[src/rtl/uart_pkg.sv]
// Shared types and constants for the UART transmit scheduler.
package uart_pkg;

  localparam int UART_SCHED_MAX_REQ = 8;

  typedef enum logic [2:0] {
    S_IDLE,
    S_ACCEPT,
    S_LAUNCH,
    S_WAIT_ACK,
    S_WAIT_DONE
  } uart_sched_state_t;

  // Counter must be able to hold ACK_TIMEOUT itself.
  function automatic int ack_cnt_width(input int timeout);
    return (timeout < 1) ? 1 : $clog2(timeout + 1);
  endfunction

endpackage

[src/rtl/uart_rr_arbiter.sv]
// Combinational round-robin winner select starting at ptr; mask limits the
// eligible requesters (used by the packet lock).
module uart_rr_arbiter
  import uart_pkg::*;
#(
  parameter int N_REQ = 4,
  localparam int IDX_W = $clog2(N_REQ)
) (
  input  logic [N_REQ-1:0] req,
  input  logic [N_REQ-1:0] mask,
  input  logic [IDX_W-1:0] ptr,
  output logic             found,
  output logic [IDX_W-1:0] winner
);

  logic [N_REQ-1:0] eligible;
  int               idx;

  assign eligible = req & mask;

  always_comb begin
    found  = 1'b0;
    winner = '0;
    idx    = 0;
    for (int off = 0; off < UART_SCHED_MAX_REQ; off++) begin
      if (off < N_REQ) begin
        idx = int'(ptr) + off;
        if (idx >= N_REQ) idx = idx - N_REQ;
        if (!found && eligible[idx]) begin
          found  = 1'b1;
          winner = IDX_W'(idx);
        end
      end
    end
  end

endmodule

[src/rtl/uart_tx_scheduler.sv]
// Round-robin scheduler sharing one UART transmitter between N_REQ producers.
// Optional packet lock enabled by defining UART_TX_SCHED_LOCK_EN.
module uart_tx_scheduler
  import uart_pkg::*;
#(
  parameter int N_REQ        = 4,
  parameter int PAYLOAD_BITS = 8,
  parameter int ACK_TIMEOUT  = 4,
  localparam int IDX_W = $clog2(N_REQ)
) (
  input  logic                          clk,
  input  logic                          rst,
  input  logic [N_REQ-1:0]              req_valid,
  input  logic [N_REQ*PAYLOAD_BITS-1:0] req_data,
  input  logic [N_REQ-1:0]              req_last,
  output logic [N_REQ-1:0]              req_ready,
  output logic                          uart_tx_en,
  output logic [PAYLOAD_BITS-1:0]       uart_tx_data,
  input  logic                          uart_tx_busy,
  output logic [IDX_W-1:0]              grant_id,
  output logic                          sched_busy,
  output logic                          err_no_ack
);

  localparam int                CNT_W    = ack_cnt_width(ACK_TIMEOUT);
  localparam logic [CNT_W-1:0]  ACK_LAST = CNT_W'(ACK_TIMEOUT - 1);

  uart_sched_state_t state, state_nxt;
  logic [IDX_W-1:0]  ptr;
  logic [IDX_W-1:0]  ptr_next;
  logic [CNT_W-1:0]  ack_cnt;
  logic [N_REQ-1:0]  arb_mask;
  logic              arb_found;
  logic [IDX_W-1:0]  arb_winner;
  logic              ptr_adv;
  logic              timeout_hit;

  uart_rr_arbiter #(.N_REQ(N_REQ)) u_arb (
    .req    (req_valid),
    .mask   (arb_mask),
    .ptr    (ptr),
    .found  (arb_found),
    .winner (arb_winner)
  );

  assign timeout_hit = (state == S_WAIT_ACK) && !uart_tx_busy && (ack_cnt == ACK_LAST);
  assign ptr_next    = (grant_id == IDX_W'(N_REQ - 1)) ? '0 : grant_id + IDX_W'(1);

`ifdef UART_TX_SCHED_LOCK_EN
  logic             lock_active;
  logic [IDX_W-1:0] lock_id;

  always_ff @(posedge clk or negedge rst) begin
    if (!rst) begin
      lock_active <= 1'b0;
      lock_id     <= '0;
    end else if (state == S_ACCEPT) begin
      lock_active <= !req_last[grant_id];
      lock_id     <= grant_id;
    end else if (timeout_hit) begin
      lock_active <= 1'b0;
    end
  end

  always_comb begin
    arb_mask = '1;
    if (lock_active) begin
      arb_mask          = '0;
      arb_mask[lock_id] = 1'b1;
    end
  end

  // Only the closing beat of a packet moves the rotation on.
  assign ptr_adv = req_last[grant_id];
`else
  logic unused_last;

  assign unused_last = ^req_last;
  assign arb_mask    = '1;
  assign ptr_adv     = 1'b1;
`endif

  always_ff @(posedge clk or negedge rst) begin
    if (!rst) state <= S_IDLE;
    else      state <= state_nxt;
  end

  always_comb begin
    state_nxt = state;
    case (state)
      S_IDLE:      if (arb_found && !uart_tx_busy) state_nxt = S_ACCEPT;
      S_ACCEPT:    state_nxt = S_LAUNCH;
      S_LAUNCH:    state_nxt = S_WAIT_ACK;
      S_WAIT_ACK: begin
        if (uart_tx_busy)              state_nxt = S_WAIT_DONE;
        else if (ack_cnt == ACK_LAST)  state_nxt = S_IDLE;
      end
      S_WAIT_DONE: if (!uart_tx_busy) state_nxt = S_IDLE;
      default:     state_nxt = S_IDLE;
    endcase
  end

  always_comb begin
    req_ready  = '0;
    if (state == S_ACCEPT) req_ready[grant_id] = 1'b1;
    uart_tx_en = (state == S_LAUNCH);
    sched_busy = (state != S_IDLE);
  end

  always_ff @(posedge clk or negedge rst) begin
    if (!rst) begin
      grant_id     <= '0;
      ptr          <= '0;
      uart_tx_data <= '0;
      ack_cnt      <= '0;
      err_no_ack   <= 1'b0;
    end else begin
      err_no_ack <= timeout_hit;
      if (state == S_IDLE && state_nxt == S_ACCEPT) grant_id <= arb_winner;
      if (state == S_ACCEPT) begin
        uart_tx_data <= req_data[grant_id*PAYLOAD_BITS +: PAYLOAD_BITS];
        if (ptr_adv) ptr <= ptr_next;
      end
      if (state == S_LAUNCH)                         ack_cnt <= '0;
      else if (state == S_WAIT_ACK && !uart_tx_busy) ack_cnt <= ack_cnt + CNT_W'(1);
    end
  end

endmodule

[config.mk]
export PLATFORM = asap7
export DESIGN_NAME = uart_tx_scheduler
export DESIGN_NICKNAME = d
export VERILOG_FILES = /design/src/rtl/uart_pkg.sv /design/src/rtl/uart_rr_arbiter.sv /design/src/rtl/uart_tx_scheduler.sv
export SDC_FILE = /design/constraint.sdc
export NUM_CORES = 1
export LEC_CHECK = 0
export BUFFER_PORTS_ARGS = -buffer_cell BUFx2_ASAP7_75t_R
export CAP_MARGIN = 10
export CELL_PAD_IN_SITES_DETAIL_PLACEMENT = 1
export CELL_PAD_IN_SITES_GLOBAL_PLACEMENT = 1
export CORE_MARGIN = 1.2
export CORE_UTILIZATION = 40
export CORNER = TC
export DETAILED_ROUTE_END_ITERATION = 16
export GPL_TIMING_DRIVEN = 0
export HOLD_SLACK_MARGIN = 2.0
export PLACE_DENSITY_LB_ADDON = 0.15
export SETUP_SLACK_MARGIN = 10.0
export SYNTH_ARGS = -nofsm -noshare
export SYNTH_HDL_FRONTEND = slang
export SYNTH_SLANG_ARGS = --single-unit
[constraint.sdc]
# times in ps, capacitances in fF
create_clock -name clk -period 420 [get_ports clk]
set_input_delay 63 -clock clk [delete_from_list [all_inputs] [get_ports clk]]
set_output_delay 63 -clock clk [all_outputs]
set_load 1 [all_outputs]
==> impl_metrics.toml, run 1 <==
[clock_network]
root_buffer = "BUFx2"
cts_hold_buf = 0
cts_tree = "done"
postCtsSetupRepairBufs = 0
cts_buffer_depth = 2
clk_pin_slew_worst_paths_ps = 34
htree_num_levels = 1
ctsResizeCount = 0
numClockSinks = 19
numCtsBuffers = 3
clock_latency_ps = 47

[pwr]
power.switching_mw = 0.149
swShare_pct = 40.3
power_frac_comb_pct = 64.8
power_leakage_nw = 18.5
ir_worst_vdd_mv = 3.11
p_int_mw = 0.220
power_frac_seq_pct = 28.0
power_density_nw_per_um2 = 13900
power_frac_clock_pct = 7.3

[timing]
max_freq_mhz = 2890
fin_crit_sh_pct = 82.5
maxSlewViolCount = 0
max_slew_margin_pct = 73.6
setup_violations = 0
finalSetupTns_ps = 0
hold_viol = 0
worstMarginPinSlew_ps = 84.6
finalClockSkew_ps = 3.74
final.min_clock_period_ps = 346
rsz0062_at_grt = "false"

[cells_and_area]
fillers = 399
final_cells = 291
drive_gt1_share_pct = 46.9
fin_area_sq_um = 26.4
diodes = 0
final_common_cell = "BUFx2"
layout.nets = 285
final_cell_mix = "BUFx2 (64), INVx1 (36), NAND2x1 (19), DFFASRHQNx1 (19), TIEHIx1 (19)"
area_growth_pct = 32.9

[floorplanning]
chipHeight_um = 9.45
ioPinCount = 60
core_sq_um = 47.0
rows = 25
die_area_sq_um = 89.4
initial_core_util_pct = 42.3
die_w_um = 9.45

[place]
gp_congestion = 0.524
place_inst = 287
port_buffers = 55
dpl.hpwl_um = 406
placed_cell_area_sq_um = 26.2

[logic_synthesis]
synthFlopType = "DFFASRHQNx1"
synth.largest_area_cell = "DFFASRHQNx1"
ys_ff_latch = 19
ys_types = 30
netlist_area_sq_um = 19.9
ys_warn_count = 1
synth_area_leaders = "DFFASRHQNx1 (36%), OA211x2 (10%), NAND2x1 (8.4%), INVx1 (7.9%), OA21x2 (6.7%)"
postSynthAreaPerCell_sq_um = 0.121
ys_seq_area_share_pct = 36.2
syn_inst = 164
netlist.area_leader.share_pct = 36.2
async_reset_ff_share_pct = 100

[detailed_routing]
via_per_inst = 5.76
ant_nets = 0
wl_m2_um = 194
detail_route.first_pass.iterations = 4
m3_length_um = 226
wl_per_cell_um = 1.73
dr.first_iter.drc_count = 55
routed_wirelength_um = 504
vias = 1675
drc_errors = 0
m4WireLength_um = 37
top_layer_used = "M5"

[worst_hold_path]
holdCritPathClass = "primary input to asynchronous set/reset pin"

[grt]
grt_pass1_vias = 1674
grt_max_degree = 20
grt_pass1_wl_um = 790
track_usage_pct = 7.00
overflow = 0

[critical_path]
rrSetupSlack_ps = 181
worstSetupStartpointType = "flip-flop"
r2r-end = "uart_tx_data[5]"
reg2reg_depth = 5
critPathCaptureType = "output pin"
crit_fanout = 10
cp.arrival_ps = 283
crit_end = "req_ready[1]"
cp.required_ps = 357
critPathKind = "flip-flop to output pin"
critical_path.startpoint = "state[0]"
rr_startpoint = "state[0]"

[job]
max_cap_violations = 0

[outcome]
status = "finished, final reports clean"
Yosys cell counts (all sizes together), types with 3 or more instances:
library cell	number
AND3	9
INV	37
DFFASRHQN	19
AO21	4
OR2	3
AND4	3
AND2	4
NOR2	6
OAI21	8
NAND2	19
BUF	9
OA211	17
OA21	13
worst max-delay path: stages (launching register included):
cell	delay, ps
DFFASRHQNx1	80
INVx1	20
AND3x1	27
BUFx3	28
BUFx4f	32
AND3x1	29
BUFx2	20
metal layers:
metal	vias up	track usage, %
M1	671	-
M2	876	15.0
M3	94	13.3
M4	34	2.53
M5	0	3.49
M6	0	0
M7	-	0
registers in the layout, indices dropped and copies added (netlist names):
register and cells:
err_no_ack 1, grant_id 2, ptr 2, state 3, uart_tx_data 8, ack_cnt 3
worst min-delay path by stage:
stage / startpoint / endpoint / slack, ps / cells past startpoint
5_1_grt: rst / ack_cnt[1] / 20 / 1
3_3_place_gp: uart_tx_data[4] / uart_tx_data[4] / 72 / 2
6_report: rst / ack_cnt[0] / 20 / 1
4_1_cts: rst / ack_cnt[1] / 21 / 1
2_1_floorplan: rst / ack_cnt[0] / 42 / 0
3_5_place_dp: uart_tx_data[3] / uart_tx_data[3] / 73 / 2
through the flow:
stage	setup WS [ps]	hold slack, ps	power (mW)	util [%]
4_1_cts	72.8	21.2	0.370	56.2
5_1_grt	62.5	20.5	0.385	56.2
2_1_floorplan	162	41.8	0.292	-
6_report	73.6	19.8	0.369	56.2
3_5_place_dp	131	72.6	0.344	55.6
3_3_place_gp	132	71.9	0.342	55.6
cell families after synthesis:
logic type	count (synthesis)	synth area share, %
other cells	1	0.220
compound gates	47	26.8
xor+xnor	3	2.42
flops	19	36.2
buf+inv	46	12.4
simple gates	48	22.0
cell type report:
class / instances / area (sq um) / area share (%)
multi-input cells: 98 / 10.2 / 38.5
inverters: 37 / 1.63 / 6.17
plain buffers: 9 / 0.831 / 3.14
well taps: 50 / 1.46 / 5.51
flip-flops and latches: 19 / 7.20 / 27.2
repair buffers: 55 / 4.01 / 15.2
tie cells: 19 / 0.831 / 3.14
clock buffers: 4 / 0.292 / 1.10
power by group through the flow:
stage               Combinational (mW)  Sequential (mW)  Clock, mW
floorplan                        0.190            0.102          0
global placement                 0.237            0.104          0
CTS                              0.240            0.103     0.0270
detailed placement               0.239            0.105          0
global route                     0.251            0.105     0.0287
finish                           0.239            0.103     0.0269
(Power assumes the default switching activity.)
==> run 2: changes to the inputs <==
- CORE_UTILIZATION: 40 -> 37
- clock period: 420 -> 330 ps (I/O delays scaled with it)
==> run 2 against run 1 <==
  * Non-clock buffer count grew 3
  * Clock power grew 61%
  * Worst hold slack lost 13 ps
  * Sequential power grew 23%
  * Core utilization shrank 3.5 points
  * Critical path depth is the same
  * Total power grew 32%
  * Sequential cell count is the same
  * Count of clock-buffer cells in the layout is the same
  * Cell area grew 2.0%
  * Sequential share of layout area shrank 0.54 points
  * Largest power group unchanged
  * Highest routed layer unchanged
==> impl_metrics.toml, run 2 (synthesis gave the netlist of run 1 again) <==
[outcome]
status = "finished, final reports clean"

[timing]
setup_violations = 0
rsz0062_at_grt = "false"
finalSetupTns_ps = 0
hold_viol = 0
max_freq_mhz = 3300
fin_crit_sh_pct = 91.9
max_slew_margin_pct = 72.0
finalClockSkew_ps = 3.90
final.min_clock_period_ps = 303
worstMarginPinSlew_ps = 89.7
maxSlewViolCount = 0

[clock_network]
numCtsBuffers = 3
cts_buffer_depth = 2
numClockSinks = 19
htree_num_levels = 1
root_buffer = "BUFx2"
cts_tree = "done"
clock_latency_ps = 46
clk_pin_slew_worst_paths_ps = 34

[grt]
grt_max_degree = 20
grt_pass1_wl_um = 791
overflow = 0
grt_pass1_vias = 1686
track_usage_pct = 6.34

[pwr]
power_frac_clock_pct = 8.9
power_leakage_nw = 19.4
power_density_nw_per_um2 = 18100
swShare_pct = 38.9
power_frac_comb_pct = 65.2
power.switching_mw = 0.190
p_int_mw = 0.298
power.total_mw = 0.488
ir_worst_vdd_mv = 3.65
power_frac_seq_pct = 25.9

[critical_path]
rrSetupSlack_ps = 106
worstPathCellList = "INVx1 > AND3x1 > BUFx6f > BUFx6f > AND3x1 > BUFx2"
worstSetupStartpointType = "flip-flop"
critPathKind = "flip-flop to output pin"
critPathCaptureType = "output pin"
cp.required_ps = 281
crit_fanout = 10
cp.arrival_ps = 254
cp_slowest_cell = "DFFASRHQNx1"
slowest_delay_ps = 67

[cells_and_area]
area_growth_pct = 35.6
layout.nets = 288
top_register = "uart_tx_data"
reg_top3 = "uart_tx_data (8), ack_cnt (3), state (3)"
final_common_cell = "BUFx2"
diodes = 0
final_cell_mix = "BUFx2 (63), INVx1 (36), NAND2x1 (19), DFFASRHQNx1 (19), TIEHIx1 (19)"
drive_gt1_share_pct = 47.5
fillers = 416
final_cells = 296
utilization_pct = 52.7
largest_register_ffs = 8

[floorplanning]
initial_core_util_pct = 38.9
die_area_sq_um = 94.8
ioPinCount = 60
rows = 26
die_w_um = 9.73
chipHeight_um = 9.73
core_sq_um = 51.2

[worst_hold_path]
holdCritPathClass = "primary input to asynchronous set/reset pin"

[detailed_routing]
routed_wirelength_um = 478
drc_errors = 0
vias = 1711
wl_per_cell_um = 1.61
detail_route.first_pass.iterations = 2
ant_nets = 0
via_per_inst = 5.78
dr.first_iter.drc_count = 57

[place]
port_buffers = 55
place_inst = 289
gp_congestion = 0.541
dpl.hpwl_um = 386

[job]
max_cap_violations = 0
==> run 2: changes by cell type in the layout (fill, tap and decap cells not counted) <==
cell / before / now
BUFx3: 1 / 3
BUFx6f: 1 / 3
BUFx2: 64 / 63
BUFx4f: 2 / 1
BUFx10: 0 / 1
==> run 2: stage by stage <==
| stage | setup slack [ps] | hold WS (ps) | instance area [sq um] |
|---|---|---|---|
| 2_1_floorplan | 85.1 | 28.3 | 20.7 |
| 3_3_place_gp | 55.0 | 64.2 | 26.2 |
| 3_5_place_dp | 55.4 | 65.3 | 26.2 |
| 4_1_cts | 11.0 | 6.52 | 26.8 |
| 5_1_grt | 13.7 | 4.39 | 27.0 |
| 6_report | 26.6 | 6.49 | 27.0 |
==> run 2: routing by layer <==
metal	routed length, um	vias to the layer above	part of all wire (%)	global-route usage [%]
M1	-	677	-	-
M7	0	-	0	0
M6	0	0	0	0
M2	193	914	40	13.3
M4	37	33	7.7	2.35
M3	219	87	46	12.6
M5	28	0	5.9	2.52
==> run 2: power by group through the flow <==
stage	Combinational (mW)	Clock, mW	Sequential [mW]
after CTS	0.313	0.0448	0.128
after global placement	0.304	0	0.133
final	0.318	0.0434	0.127
after floorplan	0.242	0	0.130
after global routing	0.336	0.0472	0.129
after detailed placement	0.305	0	0.134
==> run 2: repair_timing <==
action,4_1_cts,5_1_grt
hold buffers,0,0
gates resized for setup,0,2
setup buffers,2,1
endpoints found under the hold margin,0,0
setup endpoints to repair,4,4
==> run 2: worst paths after layout <==
check                                 from              end  cells after the start
hold / removal                         rst       ack_cnt[1]                      1
max in group asynchronous              rst  uart_tx_data[5]                      1
setup / recovery                  state[0]     req_ready[3]                      6
setup reg to reg                  state[1]      grant_id[1]                      5
hold reg to reg            uart_tx_data[0]  uart_tx_data[0]                      2
min in group clk              uart_tx_busy         state[2]                      2
==> run 2: cell type report <==
| type | count | area (sq um) | area share (%) |
|---|---|---|---|
| tie | 19 | 0.831 | 3.08 |
| clock buffer | 4 | 0.423 | 1.57 |
| sequential | 19 | 7.20 | 26.7 |
| multi-input combinational | 98 | 10.2 | 37.8 |
| timing repair buffer | 58 | 4.27 | 15.8 |
| buffer | 9 | 0.919 | 3.40 |
| tap | 52 | 1.52 | 5.62 |
| inverter | 37 | 1.63 | 6.05 |
==> run 2: critical path: cells and delay by family, from the launching register on <==
kind	cells	cell delay, ps
simple gates	2	57
buf+inv	4	83
flops	1	67
==> run 3: changes to the inputs <==
- clock period: 330 -> 290 ps (I/O delays scaled with it)
==> run 3 against run 2 <==
  * Die area unchanged
  * Register-to-register slack worse by 57 ps
  * Core utilization increased by 0.68 points
  * Sequential power is 13% higher
  * Critical path depth down 1
  * Worst hold slack improved by 6.9 ps
==> impl_metrics.toml, run 3 (synthesis gave the netlist of run 1 again) <==
[worst_hold_path]
worstHoldStart = "uart_tx_busy"
hold_depth = 2
holdCritPathClass = "primary input to flip-flop"
min_to = "state[2]"

[timing]
setup_slack_ps = 20.6
final.min_clock_period_ps = 269
maxSlewViolCount = 0
max_slew_margin_pct = 71.8
worstMarginPinSlew_ps = 90.2
finalSetupTns_ps = 0
hold_viol = 0
setup_violations = 0
rsz0062_at_grt = "true"
fin_crit_sh_pct = 92.9
finalClockSkew_ps = 3.84
max_freq_mhz = 3710

[detailed_routing]
wl_per_cell_um = 1.62
m3_length_um = 215
vias = 1724
ant_nets = 0
detail_route.first_pass.iterations = 2
routed_wirelength_um = 485
via_per_inst = 5.75
drc_errors = 0
m4WireLength_um = 38
wl_m2_um = 202
dr.first_iter.drc_count = 49

[critical_path]
reg2reg_depth = 6
rr_startpoint = "state[2]"
cp.required_ps = 247
slowest_delay_ps = 66
path_buf_inv = 4
crit_top_cell = "INVx1"
critPathKind = "flip-flop to output pin"
cp.arrival_ps = 226
cp_slowest_cell = "DFFASRHQNx1"
r2r-end = "uart_tx_data[2]"
crit_fanout = 5
worstPathCellList = "BUFx3 > INVx1 > OR3x1 > INVx1 > BUFx2"
worstSetupStartpointType = "flip-flop"
cpLargestDelayFamily = "buffers and inverters"
critPathCaptureType = "output pin"
rrSetupSlack_ps = 49

[clock_network]
clock_latency_ps = 46
htree_num_levels = 1
cts_buffer_depth = 2
numCtsBuffers = 3
clk_pin_slew_worst_paths_ps = 34
cts_tree = "done"
root_buffer = "BUFx2"
numClockSinks = 19

[floorplanning]
core_sq_um = 51.2
rows = 26
chipHeight_um = 9.73
die_w_um = 9.73
ioPinCount = 60
initial_core_util_pct = 38.9
die_area_sq_um = 94.8

[place]
port_buffers = 55
pre_cts_ws_ps = 21.4
gp_congestion = 0.541
dpl.hpwl_um = 386

[grt]
overflow = 0
grt_pass1_vias = 1701
grt_pass1_wl_um = 800
grt_max_degree = 20
track_usage_pct = 6.41

[cells_and_area]
final_cell_mix = "BUFx2 (59), INVx1 (36), NAND2x1 (19), DFFASRHQNx1 (19), TIEHIx1 (19)"
top_register = "uart_tx_data"
largest_register_ffs = 8
final_common_cell = "BUFx2"
diodes = 0
reg_top3 = "uart_tx_data (8), ack_cnt (3), state (3)"
layout.nets = 292
area_growth_pct = 37.4
drive_gt1_share_pct = 48.4

[pwr]
swShare_pct = 38.6
power_frac_seq_pct = 25.5
power_leakage_nw = 20.0
power.switching_mw = 0.217
power_frac_comb_pct = 65.7
p_int_mw = 0.346
power.total_mw = 0.563
ir_worst_vdd_mv = 4.06
power_frac_clock_pct = 8.8
power_density_nw_per_um2 = 20600

[job]
max_cap_violations = 0

[outcome]
status = "finished, final reports clean"
==> run 3: cell count changes in the layout (fill, tap and decap cells not counted) <==
cell	delta
BUFx2	-4
BUFx3	+9
BUFx6f	-1
==> run 3: worst reg2reg max path: cells and delay by family (launching register included) <==
kind	cells	stage delay, ps
buf+inv	4	105
flops	1	66
compound gates	1	29
simple gates	1	26
==> run 3: repair_timing <==
item,in CTS,in global routing
setup buffers,6,2
hold buffers,1,0
hold endpoints to repair,7,0
pin swaps,0,1
setup endpoints to repair,4,5
gates resized for setup,6,0
==> run 3: metal layers <==
layer  share of wire, %  GRT usage [%]
M2                   42           14.0
M3                   44           12.4
M4                  7.8           2.35
M5                  6.0           2.39
M6                    0              0
M7                    0              0
==> run 3: metrics by stage <==
| stage | hold slack, ps | instance area, sq um | utilization, % | std cells |
|---|---|---|---|---|
| after floorplan | 22.3 | 20.7 | - | 182 |
| after global placement | 58.2 | 26.2 | 51.2 | 289 |
| after detailed placement | 59.3 | 26.2 | 51.2 | 289 |
| after CTS | 11.6 | 27.3 | 53.4 | 299 |
| after global routing | 8.50 | 27.3 | 53.4 | 300 |
| final | 13.4 | 27.3 | 53.4 | 300 |
==> run 3: area by class of cell <==
class	count	area (sq um)
clock buffers	4	0.423
fillers	424	23.8
plain buffers	7	0.700
well taps	52	1.52
flip-flops and latches	19	7.20
multi-input cells	98	10.2
inverters	37	1.63
tie cells	19	0.831
repair buffers	64	4.84
==> run 3: power groups by stage <==
stage          registers (mW)  clock network (mW)  logic [mW]
4_1_cts                 0.144              0.0510       0.374
3_5_place_dp            0.152                   0       0.347
6_report                0.144              0.0496       0.370
2_1_floorplan           0.148                   0       0.275
5_1_grt                 0.146              0.0537       0.391
3_3_place_gp            0.152                   0       0.346
==> run 3: worst max path at each step <==
stage / start / end / slack (ps) / cells past startpoint
CTS: state[0] / req_ready[3] / 5 / 6
detailed placement: state[0] / req_ready[3] / 21 / 6
global route: state[2] / uart_tx_en / 8 / 5
finish: state[2] / uart_tx_en / 21 / 5
global placement: state[0] / req_ready[3] / 21 / 6
floorplan: state[0] / req_ready[0] / 51 / 5
